<file path="src/rtl/apb_iic_master_regs_fifo.sv">
// APB register file for the IIC master: config registers, byte-wide TX/RX FIFOs, sticky W1C interrupts.
// Define IICM_FIFO_THRESH_EN to add FIFO level thresholds (reg 0x30, INT_RAW bits 8/9).

module apb_iic_master_regs_fifo #(
    parameter int FIFO_DEPTH = 8,
    localparam int CNT_W = $clog2(FIFO_DEPTH + 1)
) (
    input  logic        pclk,
    input  logic        prstn,
    input  logic        i_psel,
    input  logic        i_penable,
    input  logic        i_pwrite,
    input  logic [23:0] i_paddr,
    input  logic [31:0] i_pwdata,
    output logic [31:0] o_prdata,
    output logic        o_pready,
    input  logic        i_core_busy,
    input  logic        i_ev_done,
    input  logic        i_ev_timeout,
    input  logic        i_ev_nstop,
    input  logic        i_ev_nack,
    input  logic        i_tx_pop,
    output logic [7:0]  o_tx_data,
    output logic        o_tx_empty,
    input  logic        i_rx_push,
    input  logic [7:0]  i_rx_data,
    output logic [7:0]  o_slave_addr,
    output logic [7:0]  o_nword,
    output logic [3:0]  o_cmd,
    output logic        o_cmd_valid,
    output logic [15:0] o_time_out,
    output logic [15:0] o_clk_div,
    output logic        o_clk_en,
    output logic        o_clk_str_en,
    output logic        o_last_ack_en,
    output logic        o_irq
);

    localparam int PTR_W = $clog2(FIFO_DEPTH);
`ifdef IICM_FIFO_THRESH_EN
    localparam int INT_W = 10;
`else
    localparam int INT_W = 8;
`endif

    logic [7:0]       r_slave_addr, r_nword;
    logic [3:0]       r_cmd;
    logic             r_cmd_valid;
    logic [15:0]      r_time_out, r_clk_div;
    logic             r_clk_en, r_clk_str_en, r_last_ack_en;
    logic             r_tx_flush, r_rx_flush;
    logic [INT_W-1:0] r_int_raw, r_int_en;
    logic             r_irq;
    logic [31:0]      r_prdata;

    logic [7:0]       r_tx_mem [FIFO_DEPTH];
    logic [7:0]       r_rx_mem [FIFO_DEPTH];
    logic [PTR_W-1:0] r_tx_wp, r_tx_rp, r_rx_wp, r_rx_rp;
    logic [CNT_W-1:0] r_tx_cnt, r_rx_cnt;

    logic             w_setup, w_wr, w_rd;
    logic             w_tx_empty, w_tx_full, w_rx_empty, w_rx_full;
    logic             w_tx_push_req, w_tx_push_ok, w_tx_pop_ok, w_tx_ovf;
    logic             w_rx_pop_req, w_rx_pop_ok, w_rx_push_ok, w_rx_ovf, w_rx_udf;
    logic             w_cmd_err;
    logic [5:0]       w_tx_cnt6, w_rx_cnt6;
    logic [INT_W-1:0] w_int_set, w_int_clr;
    logic [31:0]      w_rdata;

    assign w_setup = i_psel & ~i_penable;
    assign w_wr    = w_setup & i_pwrite;
    assign w_rd    = w_setup & ~i_pwrite;

    assign w_tx_empty = (r_tx_cnt == '0);
    assign w_tx_full  = (r_tx_cnt == CNT_W'(FIFO_DEPTH));
    assign w_rx_empty = (r_rx_cnt == '0);
    assign w_rx_full  = (r_rx_cnt == CNT_W'(FIFO_DEPTH));
    assign w_tx_cnt6  = 6'(r_tx_cnt);
    assign w_rx_cnt6  = 6'(r_rx_cnt);

    // A pending flush wins over any push/pop in the same cycle.
    assign w_tx_pop_ok   = i_tx_pop & ~w_tx_empty & ~r_tx_flush;
    assign w_tx_push_req = w_wr & (i_paddr == 24'h18) & ~r_tx_flush;
    assign w_tx_push_ok  = w_tx_push_req & (~w_tx_full | w_tx_pop_ok);
    assign w_tx_ovf      = w_tx_push_req & ~w_tx_push_ok;

    assign w_rx_pop_req = w_rd & (i_paddr == 24'h1C);
    assign w_rx_pop_ok  = w_rx_pop_req & ~w_rx_empty & ~r_rx_flush;
    assign w_rx_udf     = w_rx_pop_req & w_rx_empty;
    assign w_rx_push_ok = i_rx_push & ~r_rx_flush & (~w_rx_full | w_rx_pop_ok);
    assign w_rx_ovf     = i_rx_push & ~r_rx_flush & ~w_rx_push_ok;

    assign w_cmd_err = w_wr & (i_paddr == 24'h08) & i_core_busy;
    assign w_int_clr = (w_wr && i_paddr == 24'h24) ? i_pwdata[INT_W-1:0] : '0;

`ifdef IICM_FIFO_THRESH_EN
    logic [5:0] r_tx_th, r_rx_th;
    logic       r_tx_lvl_d, r_rx_lvl_d;
    logic       w_tx_lvl, w_rx_lvl;

    assign w_tx_lvl = (int'(r_tx_cnt) <= int'(r_tx_th));
    assign w_rx_lvl = (r_rx_th != '0) && (int'(r_rx_cnt) >= int'(r_rx_th));

    // Level history resets to the post-reset level so reset itself raises no edge.
    always_ff @(posedge pclk or negedge prstn) begin
        if (!prstn) begin
            r_tx_th    <= '0;
            r_rx_th    <= '0;
            r_tx_lvl_d <= 1'b1;
            r_rx_lvl_d <= 1'b0;
        end else begin
            r_tx_lvl_d <= w_tx_lvl;
            r_rx_lvl_d <= w_rx_lvl;
            if (w_wr && i_paddr == 24'h30) begin
                r_tx_th <= i_pwdata[5:0];
                r_rx_th <= i_pwdata[13:8];
            end
        end
    end
`endif

    always_comb begin
        w_int_set    = '0;
        w_int_set[0] = i_ev_nack;
        w_int_set[1] = i_ev_nstop;
        w_int_set[2] = i_ev_timeout;
        w_int_set[3] = i_ev_done;
        w_int_set[4] = w_tx_ovf;
        w_int_set[5] = w_rx_ovf;
        w_int_set[6] = w_rx_udf;
        w_int_set[7] = w_cmd_err;
`ifdef IICM_FIFO_THRESH_EN
        w_int_set[8] = w_tx_lvl & ~r_tx_lvl_d;
        w_int_set[9] = w_rx_lvl & ~r_rx_lvl_d;
`endif
    end

    always_comb begin
        w_rdata = '0;
        case (i_paddr)
            24'h00: w_rdata = {24'h0, r_slave_addr};
            24'h04: w_rdata = {24'h0, r_nword};
            24'h0C: w_rdata = {16'h0, r_time_out};
            24'h10: w_rdata = {28'h0, r_rx_flush, r_tx_flush, r_last_ack_en, r_clk_str_en};
            24'h14: w_rdata = {16'h0, r_clk_div};
            24'h1C: if (!w_rx_empty) w_rdata = {24'h0, r_rx_mem[r_rx_rp]};
            24'h20: w_rdata = {10'h0, w_rx_cnt6, 2'b0, w_tx_cnt6, 4'h0,
                               w_rx_full, w_rx_empty, w_tx_full, w_tx_empty};
            24'h24: w_rdata = 32'(r_int_raw);
            24'h28: w_rdata = 32'(r_int_en);
            24'h2C: w_rdata = 32'(r_int_raw & r_int_en);
`ifdef IICM_FIFO_THRESH_EN
            24'h30: w_rdata = {18'h0, r_rx_th, 2'b0, r_tx_th};
`endif
            24'h38: w_rdata = {31'h0, r_clk_en};
            default: w_rdata = '0;
        endcase
    end

    always_ff @(posedge pclk or negedge prstn) begin
        if (!prstn) begin
            r_slave_addr  <= 8'h0F;
            r_nword       <= 8'h0F;
            r_cmd         <= '0;
            r_cmd_valid   <= 1'b0;
            r_time_out    <= '0;
            r_clk_div     <= 16'h0010;
            r_clk_en      <= 1'b0;
            r_clk_str_en  <= 1'b0;
            r_last_ack_en <= 1'b0;
            r_tx_flush    <= 1'b0;
            r_rx_flush    <= 1'b0;
            r_int_raw     <= '0;
            r_int_en      <= '0;
            r_irq         <= 1'b0;
            r_prdata      <= '0;
        end else begin
            r_cmd_valid <= 1'b0;
            r_tx_flush  <= 1'b0;
            r_rx_flush  <= 1'b0;
            r_int_raw   <= (r_int_raw & ~w_int_clr) | w_int_set;
            r_irq       <= |(r_int_raw & r_int_en);
            if (w_rd) r_prdata <= w_rdata;
            if (w_wr) begin
                case (i_paddr)
                    24'h00: r_slave_addr <= i_pwdata[7:0];
                    24'h04: r_nword      <= i_pwdata[7:0];
                    24'h08: if (!i_core_busy) begin
                        r_cmd       <= i_pwdata[3:0];
                        r_cmd_valid <= 1'b1;
                    end
                    24'h0C: r_time_out <= i_pwdata[15:0];
                    24'h10: begin
                        r_clk_str_en  <= i_pwdata[0];
                        r_last_ack_en <= i_pwdata[1];
                        r_tx_flush    <= i_pwdata[2];
                        r_rx_flush    <= i_pwdata[3];
                    end
                    24'h14: r_clk_div <= i_pwdata[15:0];
                    24'h28: r_int_en  <= i_pwdata[INT_W-1:0];
                    24'h38: r_clk_en  <= i_pwdata[0];
                    default: ;
                endcase
            end
        end
    end

    always_ff @(posedge pclk or negedge prstn) begin
        if (!prstn) begin
            r_tx_wp  <= '0;
            r_tx_rp  <= '0;
            r_tx_cnt <= '0;
            r_rx_wp  <= '0;
            r_rx_rp  <= '0;
            r_rx_cnt <= '0;
        end else begin
            if (r_tx_flush) begin
                r_tx_wp  <= '0;
                r_tx_rp  <= '0;
                r_tx_cnt <= '0;
            end else begin
                if (w_tx_push_ok) r_tx_wp <= r_tx_wp + PTR_W'(1);
                if (w_tx_pop_ok)  r_tx_rp <= r_tx_rp + PTR_W'(1);
                r_tx_cnt <= r_tx_cnt + CNT_W'(w_tx_push_ok) - CNT_W'(w_tx_pop_ok);
            end
            if (r_rx_flush) begin
                r_rx_wp  <= '0;
                r_rx_rp  <= '0;
                r_rx_cnt <= '0;
            end else begin
                if (w_rx_push_ok) r_rx_wp <= r_rx_wp + PTR_W'(1);
                if (w_rx_pop_ok)  r_rx_rp <= r_rx_rp + PTR_W'(1);
                r_rx_cnt <= r_rx_cnt + CNT_W'(w_rx_push_ok) - CNT_W'(w_rx_pop_ok);
            end
        end
    end

    always_ff @(posedge pclk) begin
        if (w_tx_push_ok) r_tx_mem[r_tx_wp] <= i_pwdata[7:0];
        if (w_rx_push_ok) r_rx_mem[r_rx_wp] <= i_rx_data;
    end

    assign o_prdata      = r_prdata;
    assign o_pready      = 1'b1;
    assign o_tx_data     = r_tx_mem[r_tx_rp];
    assign o_tx_empty    = w_tx_empty;
    assign o_slave_addr  = r_slave_addr;
    assign o_nword       = r_nword;
    assign o_cmd         = r_cmd;
    assign o_cmd_valid   = r_cmd_valid;
    assign o_time_out    = r_time_out;
    assign o_clk_div     = r_clk_div;
    assign o_clk_en      = r_clk_en;
    assign o_clk_str_en  = r_clk_str_en;
    assign o_last_ack_en = r_last_ack_en;
    assign o_irq         = r_irq;

endmodule
</file>
<file path="config.mk">
export PLATFORM = ihp-sg13g2
export DESIGN_NAME = apb_iic_master_regs_fifo
export DESIGN_NICKNAME = d
export VERILOG_FILES = /design/src/rtl/apb_iic_master_regs_fifo.sv
export SDC_FILE = /design/constraint.sdc
export NUM_CORES = 1
export LEC_CHECK = 0
export BUFFER_PORTS_ARGS = -buffer_cell sg13g2_buf_2
export CAP_MARGIN = 20
export CORE_AREA = 22 22 227 382
export CTS_BUF_LIST = sg13g2_buf_8
export CTS_CLUSTER_SIZE = 4
export DETAILED_ROUTE_END_ITERATION = 6
export DIE_AREA = 0 0 249 404
export MAX_ROUTING_LAYER = Metal4
export PLACE_DENSITY = 0.55
export SETUP_SLACK_MARGIN = 0.4
export SYNTH_ARGS = -nofsm -noshare
export SYNTH_HDL_FRONTEND = slang
export SYNTH_SLANG_ARGS = --single-unit
</file>
<file path="constraint.sdc">
create_clock -name pclk -period 1.7 [get_ports pclk]
set_input_delay 0.34 -clock pclk [delete_from_list [all_inputs] [get_ports pclk]]
set_output_delay 0.34 -clock pclk [all_outputs]
set_load 0.01 [all_outputs]
</file>
==> results.yml <==
drt:
  via_per_inst: 6.061
  drtPass1Iterations: 4
  num_vias: 9019
  wl_metal4_um: 2415
  wl_um: 54670
  dr.max_layer_used: "Metal4"
  drcViolationCount: 0
  wl_per_cell_um: 36.74
  wl_metal2_um: 30220
  dr_wl_metal3_um: 22030
  detail-route-antenna-nets: 0
  drt-initial-drc-count: 475
timing:
  slew-limit-headroom: 0.8816
  tightest_slew_ns: 0.2969
  maxSlewViolCount: 0
  rsz0062_at_grt: "true"
  final.setup.tns_ns: 0
  period_needed_ns: 1.529
  drv_fanout: 1
  hold_violations: 0
  finalCritPeriodShare: 0.8995
  max_freq_mhz: 654.0
  finalSetupViolCount: 0
  skew_ns: 0.01198
power_and_ir_drop:
  p_clk_frac: 0.308
  p_seq_frac: 0.547
  cellPowerDensity_nw_per_um2: 612.7
  p_leak_nw: 3012
  peakVddDrop_mv: 11.48
  p_int_mw: 14.11
  switching_share: 0.1865
  power.switching_mw: 3.236
  power.share.combinational: 0.145
clocking:
  clockRootBuffer: "buf_8"
  cts_hold_buf: 0
  numCtsBuffers: 78
  clk_path_buf_depth: 3
  insertion_delay_ns: 0.34
  tritoncts: "built"
  clk_pin_slew_ns: 0.03
  cts.sinks: 243
  h-tree-depth: 4
worst_setup_path:
  worst_r2r_startpoint: "r_rx_cnt[2]$_DFF_PN0_"
  critPathLaunchType: "flip-flop"
  worstSetupEndpointType: "output pin"
  path_class: "reg -> out"
  crit_start: "r_tx_rp[0]$_DFFE_PN0P_"
  critical_path_required_ns: 1.36
  reg2reg_depth: 10
  crit_fanout: 5
  crit_arrival_ns: 1.19
global_route:
  antenna_found_initial: 0
  grt_start_max_net_pins: 17
  grt_pass1_vias: 9554
  grt_overflow_total: 0
  grt_pass1_wl_um: 78730
  track_usage: 0.09930
outcome:
  failed_checks: "max-fanout violations"
  status: "finished with violations"
hold_path:
  worstHoldStart: "i_ev_done"
  hp-class: "in -> reg"
  min_path_cells: 2
logic_synthesis:
  yosysTopAreaCell: "dfrbpq_1"
  yosys-top-cells-area: "dfrbpq_1, mux2_1, mux4_1"
  ys_types: 39
  syn_inst: 990
  ys_ff_latch: 243
  yosys_warnings: 1
  syn_avg_cell_area_um2: 21.92
  synth_area_um2: 21700
  synth_top_area_share: 0.5485
  yosysSeqAreaShare: 0.5485
  synth-main-ff-cell: "dfrbpq_1"
layout:
  num-nets-final: 1562
  drive_gt1_frac: 0.2782
  multi_input_area_um2: 8905
  finalInstanceArea_um2: 28310
  syn_to_final_growth_pct: 30.44
  final-seq-area_um2: 11920
  final_util: 0.3855
  fill_cells: 4505
  diodes: 0
place:
  dp_hpwl_um: 42480
  gp_congestion: 0.6356
  postPlaceCellArea_um2: 25130
  portBuffers: 145
die:
  coreArea_um2: 73430
  dieArea_um2: 100600
  num_rows: 95
  start_util: 0.2956
  ios: 175
  taps: 0
  dieHeight_um: 404
  die_x_um: 249
flow_run:
  maxCapViolations: 0
-- synthesized netlist by cell type (all sizes together), types with 20 or more instances --
| cell type | n |
|---|---|
| dfrbpq | 243 |
| nor2 | 42 |
| buf | 108 |
| mux4 | 32 |
| o21ai | 38 |
| mux2 | 206 |
| nand2 | 51 |
| nor4 | 21 |
| inv | 34 |
| a22oi | 28 |
| nand3 | 32 |
| nor3 | 20 |
-- through the flow --
| stage | std cells | hold WS (ns) | power [mW] | worst slack (ns) |
|---|---|---|---|---|
| 6_report | 1488 | 0.1750 | 17.35 | 0.1709 |
| 3_5_place_dp | 1352 | 0.2767 | 11.83 | -0.1507 |
| 3_3_place_gp | 1352 | 0.2731 | 11.78 | -0.1370 |
| 4_1_cts | 1466 | 0.1410 | 17.35 | 0.1423 |
| 5_1_grt | 1488 | 0.1246 | 17.93 | 0.08445 |
| 2_1_floorplan | 1129 | 0.2625 | 11.20 | 0.02599 |
-- critical path, stage by stage, from the launching register on --
cell	delay (ns)
dfrbpq_2	0.25
buf_4	0.15
mux4_1	0.23
mux2_1	0.12
buf_2	0.09
-- metal layers --
| layer | vias to the layer above | GRT usage |
|---|---|---|
| Metal5 | - | - |
| Metal4 | 0 | 0.005268 |
| Metal3 | 203 | 0.1025 |
| Metal2 | 4196 | 0.1893 |
| Metal1 | 4620 | - |
-- registers in the layout, indices dropped and copies added, names as in the netlist --
| name | count |
|---|---|
| o_prdata | 20 |
| r_rx_rp | 3 |
| r_rx_cnt | 4 |
| r_int_raw | 8 |
| o_last_ack_en | 1 |
| r_int_en | 8 |
| r_tx_mem | 64 |
| o_irq | 1 |
| r_tx_rp | 3 |
| r_tx_cnt | 4 |
| r_rx_mem | 64 |
| r_tx_wp | 3 |
| r_rx_flush | 1 |
| r_tx_flush | 1 |
| o_cmd | 4 |
| o_clk_div | 16 |
| o_slave_addr | 8 |
| o_clk_en | 1 |
| o_nword | 8 |
| o_cmd_valid | 1 |
| r_rx_wp | 3 |
| o_clk_str_en | 1 |
| o_time_out | 16 |
-- power groups by stage --
stage               clock network (mW)  registers, mW  logic [mW]
floorplan                            0           9.28        1.92
global placement                     0           9.51        2.27
detailed placement                   0           9.53        2.30
CTS                               5.39           9.49        2.46
global route                      5.67           9.57        2.70
finish                            5.34           9.49        2.51
-- repair_timing --
item | in CTS | in global routing
pin swaps | 28 | 27
setup buffers | 32 | 22
gates resized for setup | 70 | 44
setup endpoints to repair | 221 | 238
endpoints found under the hold margin | 0 | 0
-- cell families (layout without fill, tap and decap cells) --
kind of cell / count (synthesis) / after routing / synth area share
compound gates: 96 / 96 / 0.04627
flops: 243 / 243 / 0.5485
xor+xnor: 15 / 15 / 0.01003
mux: 238 / 238 / 0.2292
buf+inv: 142 / 501 / 0.05401
simple gates: 254 / 254 / 0.1113
other cells: 2 / 141 / 0.0006688
-- cell type report --
class | count | area share
multi-input cells | 603 | 0.3146
repair buffers | 385 | 0.1539
flip-flops and latches | 243 | 0.4211
clock buffers | 81 | 0.06749
clock inverters | 1 | 0.0001923
inverters | 34 | 0.006537
tie cells | 141 | 0.03615
-- placed cells by master, fill, tap and decap left out, types with 35 or more instances in the layout --
| cell | instances |
|---|---|
| tiehi | 129 |
| buf_2 | 167 |
| nor2_1 | 36 |
| inv_1 | 35 |
| buf_8 | 138 |
| mux2_1 | 196 |
| dfrbpq_1 | 233 |
| o21ai_1 | 38 |
| buf_1 | 141 |
-- final timing paths --
kind                       slack [ns]                       end
hold / removal                   0.18    r_int_raw[3]$_DFF_PN0_
setup reg to reg                 0.32     r_rx_cnt[3]$_DFF_PN0_
hold reg to reg                  0.28  o_prdata[10]$_DFFE_PN0P_
max in group asynchronous        0.91      o_cmd[0]$_DFFE_PN0P_
setup / recovery                 0.17              o_tx_data[4]
min in group asynchronous        0.44    r_int_raw[4]$_DFF_PN0_
(Power assumes the default switching activity.)
